**src/rtl/memory_arbiter_if.sv**
```systemverilog
// Request/response bundle between the fetch path, the memory stage and the
// unified RAM port, as seen by memory_arbiter (slave) and its environment.
interface memory_arbiter_if #(
    parameter int WORD_W = 32,
    parameter int ADDR_W = 32
);
    logic              iren;
    logic [ADDR_W-1:0] iaddr;
    logic              dren;
    logic              dwen;
    logic [ADDR_W-1:0] daddr;
    logic [WORD_W-1:0] dstore;
    logic              ihit;
    logic              dhit;
    logic [WORD_W-1:0] iload;
    logic [WORD_W-1:0] dload;
    logic              ram_ren;
    logic              ram_wen;
    logic [ADDR_W-1:0] ram_addr;
    logic [WORD_W-1:0] ram_wdata;
    logic [WORD_W-1:0] ram_rdata;
    logic              ram_ready;

    modport slave (
        input  iren, iaddr, dren, dwen, daddr, dstore,
        input  ram_rdata, ram_ready,
        output ihit, dhit, iload, dload,
        output ram_ren, ram_wen, ram_addr, ram_wdata
    );

    modport master (
        output iren, iaddr, dren, dwen, daddr, dstore,
        output ram_rdata, ram_ready,
        input  ihit, dhit, iload, dload,
        input  ram_ren, ram_wen, ram_addr, ram_wdata
    );
endinterface

```
**src/rtl/memory_arbiter.sv**
```systemverilog
// Fetch/data arbiter for the single unified RAM port, data has priority.
// Define MEM_ARB_FAIR_EN to force a fetch grant after STARVE_LIMIT data grants.
module memory_arbiter #(
    parameter int WORD_W       = 32,
    parameter int ADDR_W       = 32,
    parameter int STARVE_LIMIT = 4
) (
    input logic             CLK,
    input logic             nRST,
    memory_arbiter_if.slave bus
);

    typedef enum logic [1:0] {IDLE, IBUSY, DBUSY, RESP} state_t;

    state_t            state_q, state_d;
    logic              we_q, we_d;
    logic              drop_q, drop_d;
    logic              ren_q, ren_d;
    logic              wen_q, wen_d;
    logic              ihit_q, ihit_d;
    logic              dhit_q, dhit_d;
    logic [ADDR_W-1:0] addr_q, addr_d;
    logic [WORD_W-1:0] wdata_q, wdata_d;
    logic [WORD_W-1:0] iload_q, iload_d;
    logic [WORD_W-1:0] dload_q, dload_d;

    logic dreq;
    logic force_i;
    logic grant_d;
    logic own;

    assign dreq    = bus.dren | bus.dwen;
    assign grant_d = dreq & ~force_i;

`ifdef MEM_ARB_FAIR_EN
    logic [3:0] cnt_q, cnt_d;

    assign force_i = bus.iren && (cnt_q == 4'(STARVE_LIMIT));

    always_comb begin
        cnt_d = cnt_q;
        if (state_q == IDLE) begin
            if (grant_d) begin
                if (bus.iren) cnt_d = cnt_q + 4'd1;
            end else if (bus.iren) begin
                cnt_d = 4'd0;
            end
        end
    end

    always_ff @(posedge CLK or negedge nRST) begin
        if (!nRST) cnt_q <= 4'd0;
        else       cnt_q <= cnt_d;
    end
`else
    logic unused_limit;

    assign force_i      = 1'b0;
    assign unused_limit = (STARVE_LIMIT > 0);
`endif

    always_comb begin
        state_d = state_q;
        we_d    = we_q;
        drop_d  = drop_q;
        ren_d   = ren_q;
        wen_d   = wen_q;
        addr_d  = addr_q;
        wdata_d = wdata_q;
        iload_d = iload_q;
        dload_d = dload_q;
        ihit_d  = 1'b0;
        dhit_d  = 1'b0;
        own     = 1'b0;
        unique case (state_q)
            IDLE: begin
                drop_d = 1'b0;
                if (grant_d) begin
                    state_d = DBUSY;
                    addr_d  = bus.daddr;
                    wdata_d = bus.dstore;
                    we_d    = bus.dwen;
                    ren_d   = ~bus.dwen;
                    wen_d   = bus.dwen;
                end else if (bus.iren) begin
                    state_d = IBUSY;
                    addr_d  = bus.iaddr;
                    we_d    = 1'b0;
                    ren_d   = 1'b1;
                    wen_d   = 1'b0;
                end
            end
            IBUSY, DBUSY: begin
                // A flushed requester still lets the RAM access finish.
                own    = (state_q == IBUSY) ? bus.iren : dreq;
                drop_d = drop_q | ~own;
                if (bus.ram_ready) begin
                    state_d = RESP;
                    ren_d   = 1'b0;
                    wen_d   = 1'b0;
                    if (!drop_d) begin
                        if (state_q == IBUSY) begin
                            ihit_d  = 1'b1;
                            iload_d = bus.ram_rdata;
                        end else begin
                            dhit_d = 1'b1;
                            if (!we_q) dload_d = bus.ram_rdata;
                        end
                    end
                end
            end
            RESP:    state_d = IDLE;
            default: state_d = IDLE;
        endcase
    end

    always_ff @(posedge CLK or negedge nRST) begin
        if (!nRST) begin
            state_q <= IDLE;
            we_q    <= 1'b0;
            drop_q  <= 1'b0;
            ren_q   <= 1'b0;
            wen_q   <= 1'b0;
            ihit_q  <= 1'b0;
            dhit_q  <= 1'b0;
            addr_q  <= '0;
            wdata_q <= '0;
            iload_q <= '0;
            dload_q <= '0;
        end else begin
            state_q <= state_d;
            we_q    <= we_d;
            drop_q  <= drop_d;
            ren_q   <= ren_d;
            wen_q   <= wen_d;
            ihit_q  <= ihit_d;
            dhit_q  <= dhit_d;
            addr_q  <= addr_d;
            wdata_q <= wdata_d;
            iload_q <= iload_d;
            dload_q <= dload_d;
        end
    end

    assign bus.ihit      = ihit_q;
    assign bus.dhit      = dhit_q;
    assign bus.iload     = iload_q;
    assign bus.dload     = dload_q;
    assign bus.ram_ren   = ren_q;
    assign bus.ram_wen   = wen_q;
    assign bus.ram_addr  = addr_q;
    assign bus.ram_wdata = wdata_q;

endmodule

```
**src/flat_wrapper.sv**
```systemverilog
// flat-port wrapper written by rule: the top's interface ports become plain ports
module memory_arbiter_flat 
#(
    parameter int WORD_W       = 32,
    parameter int ADDR_W       = 32,
    parameter int STARVE_LIMIT = 4
)
  (CLK, nRST, bus_iren, bus_iaddr, bus_dren, bus_dwen, bus_daddr, bus_dstore, bus_ram_rdata, bus_ram_ready, bus_ihit, bus_dhit, bus_iload, bus_dload, bus_ram_ren, bus_ram_wen, bus_ram_addr, bus_ram_wdata);
  memory_arbiter_if #(.WORD_W(WORD_W), .ADDR_W(ADDR_W)) bus_i ();
  input logic CLK;
  input logic nRST;
  input wire logic [$bits(bus_i.iren)-1:0] bus_iren;
  input wire logic [$bits(bus_i.iaddr)-1:0] bus_iaddr;
  input wire logic [$bits(bus_i.dren)-1:0] bus_dren;
  input wire logic [$bits(bus_i.dwen)-1:0] bus_dwen;
  input wire logic [$bits(bus_i.daddr)-1:0] bus_daddr;
  input wire logic [$bits(bus_i.dstore)-1:0] bus_dstore;
  input wire logic [$bits(bus_i.ram_rdata)-1:0] bus_ram_rdata;
  input wire logic [$bits(bus_i.ram_ready)-1:0] bus_ram_ready;
  output wire logic [$bits(bus_i.ihit)-1:0] bus_ihit;
  output wire logic [$bits(bus_i.dhit)-1:0] bus_dhit;
  output wire logic [$bits(bus_i.iload)-1:0] bus_iload;
  output wire logic [$bits(bus_i.dload)-1:0] bus_dload;
  output wire logic [$bits(bus_i.ram_ren)-1:0] bus_ram_ren;
  output wire logic [$bits(bus_i.ram_wen)-1:0] bus_ram_wen;
  output wire logic [$bits(bus_i.ram_addr)-1:0] bus_ram_addr;
  output wire logic [$bits(bus_i.ram_wdata)-1:0] bus_ram_wdata;
  assign bus_i.iren = bus_iren;
  assign bus_i.iaddr = bus_iaddr;
  assign bus_i.dren = bus_dren;
  assign bus_i.dwen = bus_dwen;
  assign bus_i.daddr = bus_daddr;
  assign bus_i.dstore = bus_dstore;
  assign bus_i.ram_rdata = bus_ram_rdata;
  assign bus_i.ram_ready = bus_ram_ready;
  assign bus_ihit = bus_i.ihit;
  assign bus_dhit = bus_i.dhit;
  assign bus_iload = bus_i.iload;
  assign bus_dload = bus_i.dload;
  assign bus_ram_ren = bus_i.ram_ren;
  assign bus_ram_wen = bus_i.ram_wen;
  assign bus_ram_addr = bus_i.ram_addr;
  assign bus_ram_wdata = bus_i.ram_wdata;
  memory_arbiter #(.WORD_W(WORD_W), .ADDR_W(ADDR_W), .STARVE_LIMIT(STARVE_LIMIT)) u_core (.CLK(CLK), .nRST(nRST), .bus(bus_i));
endmodule
```
**config.mk**
```make
export PLATFORM = ihp-sg13g2
export DESIGN_NAME = memory_arbiter_flat
export DESIGN_NICKNAME = d
export VERILOG_FILES = /design/src/rtl/memory_arbiter_if.sv /design/src/rtl/memory_arbiter.sv /design/src/flat_wrapper.sv
export SDC_FILE = /design/constraint.sdc
export NUM_CORES = 1
export LEC_CHECK = 0
export BUFFER_PORTS_ARGS = -buffer_cell sg13g2_buf_2
export CAP_MARGIN = 20
export CORE_MARGIN = 25
export CORE_UTILIZATION = 45
export CTS_BUF_LIST = sg13g2_buf_4
export DETAILED_ROUTE_END_ITERATION = 10
export GPL_ROUTABILITY_DRIVEN = 0
export GPL_TIMING_DRIVEN = 1
export MAX_ROUTING_LAYER = Metal4
export PLACE_DENSITY = 0.8
export SYNTH_ARGS = -nofsm -noshare
export SYNTH_HDL_FRONTEND = slang
export SYNTH_SLANG_ARGS = --single-unit
```
**constraint.sdc**
```tcl
create_clock -name CLK -period 1.09 [get_ports CLK]
set_input_delay 0.218 -clock CLK [delete_from_list [all_inputs] [get_ports CLK]]
set_output_delay 0.218 -clock CLK [all_outputs]
set_load 0.02 [all_outputs]
```
==> flow_metrics.env, run 1 <==
export IMPL_post_synth_cell_area_avg_um2=29.00
export IMPL_die_width_um=200.2
export IMPL_worst_pin_slew_ns=0.2411
export IMPL_grt_max_degree=17
export IMPL_pin_count=266
export IMPL_drive_above_1_share=0.4811
export IMPL_hold_class="in -> reg"
export IMPL_maxCapViolCount=0
export IMPL_core_area_um2=22010
export IMPL_path_delay_family="simple AND/OR/NAND/NOR gates"
export IMPL_drv_fanout=1
export IMPL_synthCells=350
export IMPL_start_util=0.4613
export IMPL_outcome="finished with violations"
export IMPL_place_area_um2=13050
export IMPL_crit_arrival_ns=1.28
export IMPL_wl_per_cell_um=33.70
export IMPL_finalHoldViolCount=0
export IMPL_ant_nets=0
export IMPL_grt_pass1_vias=4592
export IMPL_whs_ns=0.03834
export IMPL_cts_buffers=49
export IMPL_end_kind="register"
export IMPL_critPathLaunchType="register"
export IMPL_final_common_cell="buf_2"
export IMPL_die_area_um2=40080
export IMPL_finalPower_mw=20.21
export IMPL_routed_wl_um=24940
export IMPL_yosysWarnings=1
export IMPL_nets=867
export IMPL_insertion_delay_ns=0.38
export IMPL_cts_buffer_depth=3
export IMPL_tns_ns=0
export IMPL_num_tap_cells=0
export IMPL_cts_tree="done"
export IMPL_slew_viol_final=0
export IMPL_ir_worst_vdd_uv=13230
export IMPL_post_place_ws_ns=-0.04984
export IMPL_cp_slowest_stage_delay_ns=0.20
export IMPL_fin_crit_ns=1.024
export IMPL_cp_num_buf_inv=2
export IMPL_skew_ns=0.01147
export IMPL_grt_overflow=0
export IMPL_drtPass1Iterations=4
export IMPL_crit_path_cell_trace="nand2b_1, nor4_2, buf_8, buf_1, mux2_1"
export IMPL_p_leak_nw=618.0
export IMPL_ys_seq_elements=136
export IMPL_htree_levels=5
export IMPL_rows=39
export IMPL_setup_violations=0
export IMPL_drtIter0Drc=160
export IMPL_cpMaxStageDelayCell="dfrbpq_2"
export IMPL_path_max_fanout=7
export IMPL_grt_pass1_wl_um=34940
export IMPL_relSlewSlack=0.9038
export IMPL_seq_area_frac_synth=0.6563
export IMPL_numClockSinks=136
export IMPL_track_usage=0.1106
export IMPL_wl_metal2_um=12940
export IMPL_synth_nets=484
export IMPL_layout_setup_ws_ns=0.06578
export IMPL_synth_cell_types=22
export IMPL_p_per_area_nw_per_um2=1427
export IMPL_n_fill_cell=1005
export IMPL_critPathKind="reg -> reg"
export IMPL_most_common_layout_cells="buf_2, mux2_1, dfrbpq_1"
export IMPL_via_count=4040
export IMPL_fp_dieH_um=200.2
export IMPL_viasPerCell=5.459
export IMPL_fin_crit_sh=0.9396
export IMPL_syn_cell_area_um2=10150
export IMPL_fin_area_um2=14160
export IMPL_fmax_ghz=0.9764
export IMPL_syn2layout_area_growth_pct=39.45
export IMPL_antenna_found_initial=0
export IMPL_wl_metal3_um=11910
export IMPL_root_buffer="buf_4"
export IMPL_dr_wl_metal4_um=90
export IMPL_cp_required_ns=1.35
export IMPL_violations="fanout limit"
export IMPL_io_buffers=265
export IMPL_cts_clk_slew_worst_paths_ns=0.04
export IMPL_drc_errors=0
export IMPL_dp_hpwl_um=20430
export IMPL_diodes=0
export IMPL_highest_layer="Metal4"
==> where the power goes <==
part | internal, mW | total, mW | switching (mW)
clock network | 1.66 | 2.94 | 1.28
registers | 10.1 | 11.0 | 0.865
logic | 3.28 | 6.31 | 3.03
==> cell type report <==
| cell class | count | area [um^2] | share of cell area |
|---|---|---|---|
| flip-flops and latches | 136 | 6666 | 0.4709 |
| clock buffers | 49 | 711.2 | 0.05024 |
| repair buffers | 352 | 3509 | 0.2479 |
| clock inverters | 9 | 48.99 | 0.003461 |
| multi-input cells | 191 | 3204 | 0.2264 |
| inverters | 3 | 16.33 | 0.001154 |
==> metrics by stage <==
stage          instances  utilization
3_5_place_dp         662       0.5932
4_1_cts              721       0.6283
2_1_floorplan        350            -
5_1_grt              740       0.6433
3_3_place_gp         662       0.5932
6_report             740       0.6433
==> metal layers <==
| layer | vias to the layer above | track usage |
|---|---|---|
| Metal1 | 2141 | - |
| Metal2 | 1869 | 0.1846 |
| Metal3 | 30 | 0.1392 |
| Metal4 | 0 | 0 |
| Metal5 | - | - |
==> timing repair <==
item,CTS,global route
resized for setup,1,6
setup buffers,1,2
endpoints found under the hold margin,0,17
pin swaps,1,1
hold buffers,0,17
endpoints found under the setup margin,15,39
==> final timing paths <==
path / start / to / slack, ns / depth (start not counted)
hold / removal: bus_dstore[13] / u_core.bus.ram_wdata[13]$_DFFE_PN0P_ / 0.04 / 2
setup / recovery: u_core.drop_q$_DFFE_PN0P_ / u_core.bus.dload[7]$_DFFE_PN0P_ / 0.07 / 5
hold reg to reg: u_core.bus.ram_addr[10]$_DFFE_PN0P_ / u_core.bus.ram_addr[10]$_DFFE_PN0P_ / 0.32 / 1
max in group asynchronous: nRST / u_core.bus.iload[29]$_DFFE_PN0P_ / 0.64 / 4
setup reg to reg: u_core.drop_q$_DFFE_PN0P_ / u_core.bus.dload[7]$_DFFE_PN0P_ / 0.07 / 5
min in group asynchronous: nRST / u_core.bus.ram_addr[25]$_DFFE_PN0P_ / 0.11 / 2
==> state kept, by name, indices dropped and copies added, names as in the netlist <==
register	count
u_core.bus.dload	32
u_core.bus.iload	32
u_core.bus.ram_addr	32
u_core.bus.ram_wdata	32
u_core.state_q	2
u_core.bus.dhit	1
u_core.bus.ihit	1
u_core.bus.ram_ren	1
u_core.bus.ram_wen	1
u_core.drop_q	1
u_core.we_q	1
==> synthesized netlist by cell type <==
| cell type | instances | area, um^2 |
|---|---|---|
| o21ai_1 | 6 | 54.43 |
| buf_16 | 1 | 45.36 |
| buf_8 | 4 | 94.35 |
| nand2_2 | 1 | 10.89 |
| and2_1 | 1 | 9.072 |
| a21oi_1 | 1 | 9.072 |
| nor4_2 | 1 | 21.77 |
| nand2_1 | 3 | 21.77 |
| nor2b_1 | 1 | 9.072 |
| or2_1 | 2 | 18.14 |
| nor4_1 | 1 | 10.89 |
| nand2b_2 | 1 | 14.52 |
| buf_1 | 4 | 29.03 |
| nand2b_1 | 2 | 18.14 |
| a22oi_1 | 3 | 32.55 |
| inv_1 | 3 | 16.33 |
| mux2_1 | 160 | 2903 |
| nor3_1 | 4 | 36.29 |
| buf_2 | 11 | 99.79 |
| nor2_1 | 3 | 21.77 |
| a21o_1 | 1 | 12.70 |
| dfrbpq_1 | 136 | 6662 |
==> worst register-to-register path, delay by kind of cell (launching register included) <==
family / cells / stage delay, ns
simple gates: 2 / 0.29
buf+inv: 2 / 0.24
mux: 1 / 0.18
flops: 1 / 0.20
==> cells by family after synthesis <==
group / synth area share
muxes: 0.2860
DFF: 0.6563
buffers and inverters: 0.02806
and+or+nand+nor: 0.01895
AOI/OAI and AO/OA: 0.01071
Note: power is estimated with default switching activity, not from simulation.
==> run 2, diff against run 1 <==
- CORE_MARGIN: 25 -> default
- PLACE_DENSITY: 0.8 -> 0.84
==> run 2 against run 1 <==
Against the previous run:
- maximum frequency fell by 1.2%
- highest routed layer unchanged
- combinational power rose by 0.6%
- first-iteration DRC count rose by 3.1%
- the flow still finishes with violations (fanout limit)
==> flow_metrics.env, run 2 (same netlist as run 1, synthesis figures left out) <==
export IMPL_outcome="finished with violations"
export IMPL_violations="fanout limit"
export IMPL_grt_overflow=0
export IMPL_grt_max_degree=17
export IMPL_numClockSinks=136
export IMPL_drtPass1Iterations=4
export IMPL_nets=887
export IMPL_finalPower_mw=20.28
export IMPL_hold_class="in -> reg"
export IMPL_cts_tree="done"
export IMPL_htree_levels=5
export IMPL_crit_arrival_ns=1.29
export IMPL_start_util=0.4598
export IMPL_insertion_delay_ns=0.38
export IMPL_post_route_util=0.6545
export IMPL_wl_per_cell_um=31.76
export IMPL_crit_path_frequent_cell="buf_4"
export IMPL_setup_violations=0
export IMPL_cts_buffers=49
export IMPL_finalHoldViolCount=0
export IMPL_dp_hpwl_um=18710
export IMPL_drtIter0Drc=165
export IMPL_grt_pass1_vias=4635
export IMPL_grt_pass1_wl_um=34450
export IMPL_antenna_found_initial=0
export IMPL_most_common_layout_cells="buf_2, mux2_1, dfrbpq_1"
export IMPL_num_tap_cells=0
export IMPL_critPathLaunchType="register"
export IMPL_drive_above_1_share=0.4658
export IMPL_whs_ns=0.03487
export IMPL_path_max_fanout=7
export IMPL_slew_viol_final=0
export IMPL_cpMaxStageDelayCell="dfrbpq_1"
export IMPL_io_buffers=265
export IMPL_crit_path_cell_trace="nand2b_1, nor3_1, buf_4, buf_4, mux2_1"
export IMPL_via_count=4142
export IMPL_syn2layout_area_growth_pct=42.34
export IMPL_ant_nets=0
export IMPL_worst_pin_slew_ns=0.2334
export IMPL_fin_crit_ns=1.036
export IMPL_viasPerCell=5.450
export IMPL_skew_ns=0.01378
export IMPL_diodes=0
export IMPL_fmax_ghz=0.9651
export IMPL_fin_crit_sh=0.9507
export IMPL_cp_required_ns=1.35
export IMPL_reg2reg_slack_ns=0.05
export IMPL_end_kind="register"
export IMPL_drc_errors=0
export IMPL_cts_buffer_depth=3
export IMPL_cts_clk_slew_worst_paths_ns=0.04
export IMPL_tns_ns=0
export IMPL_layout_setup_ws_ns=0.05379
export IMPL_die_width_um=185.2
export IMPL_final_common_cell="buf_2"
export IMPL_critPathKind="reg -> reg"
export IMPL_track_usage=0.1235
export IMPL_p_leak_nw=609.1
export IMPL_cp_num_buf_inv=2
export IMPL_p_per_area_nw_per_um2=1404
export IMPL_die_area_um2=34300
export IMPL_path_delay_family="buffers and inverters"
export IMPL_core_area_um2=22080
export IMPL_ir_worst_vdd_uv=9858
export IMPL_maxCapViolCount=0
export IMPL_fp_dieH_um=185.2
export IMPL_drv_fanout=1
export IMPL_root_buffer="buf_4"
export IMPL_rsz0062_at_grt="true"
export IMPL_routed_wl_um=24140
export IMPL_pin_count=266
export IMPL_relSlewSlack=0.9069
export IMPL_cp_slowest_stage_delay_ns=0.22
export IMPL_rows=39
export IMPL_post_place_ws_ns=-0.03395
==> run 2: worst paths after layout <==
path,startpoint,to,depth (start not counted)
setup / recovery,u_core.state_q[1]$_DFFE_PN0P_,u_core.bus.iload[9]$_DFFE_PN0P_,5
hold / removal,bus_ram_rdata[8],u_core.bus.iload[8]$_DFFE_PN0P_,2
setup reg to reg,u_core.state_q[1]$_DFFE_PN0P_,u_core.bus.iload[9]$_DFFE_PN0P_,5
hold reg to reg,u_core.state_q[0]$_DFFE_PN0P_,u_core.drop_q$_DFFE_PN0P_,2
max in group asynchronous,nRST,u_core.bus.dload[17]$_DFFE_PN0P_,4
min in group asynchronous,nRST,u_core.bus.dload[30]$_DFFE_PN0P_,1
==> run 2: repair_timing <==
action | 4_1_cts | 5_1_grt
endpoints found under the hold margin | 0 | 35
hold buffers | 0 | 34
endpoints found under the setup margin | 0 | 67
gates resized for setup | 0 | 6
setup buffers | 0 | 7
==> run 2: stage by stage <==
step | area (um^2) | cells
after floorplan | 10150 | 350
after global placement | 13030 | 660
after CTS | 13800 | 719
final | 14450 | 760
after detailed placement | 13040 | 661
after global routing | 14450 | 760
==> run 2: area by class of cell <==
cell class              instances  area (um^2)
clock buffers                  49        711.2
multi-input cells             191         3210
inverters                       3        16.33
clock inverters                 9        48.99
repair buffers                372         3798
fillers                       993         7628
flip-flops and latches        136         6666
==> run 2: per-layer routing <==
layer   global-route usage  vias up  wire length (um)
Metal1                   -     2175                 -
Metal2              0.2156     1936             13230
Metal3              0.1480       31             10730
Metal4                   0        0               173
Metal5                   -        -                 0
==> run 2: power breakdown <==
group / internal (mW) / switching [mW]
sequential: 10.1 / 0.877
clock: 1.66 / 1.30
combinational: 3.32 / 3.03
total: 15.1 / 5.20
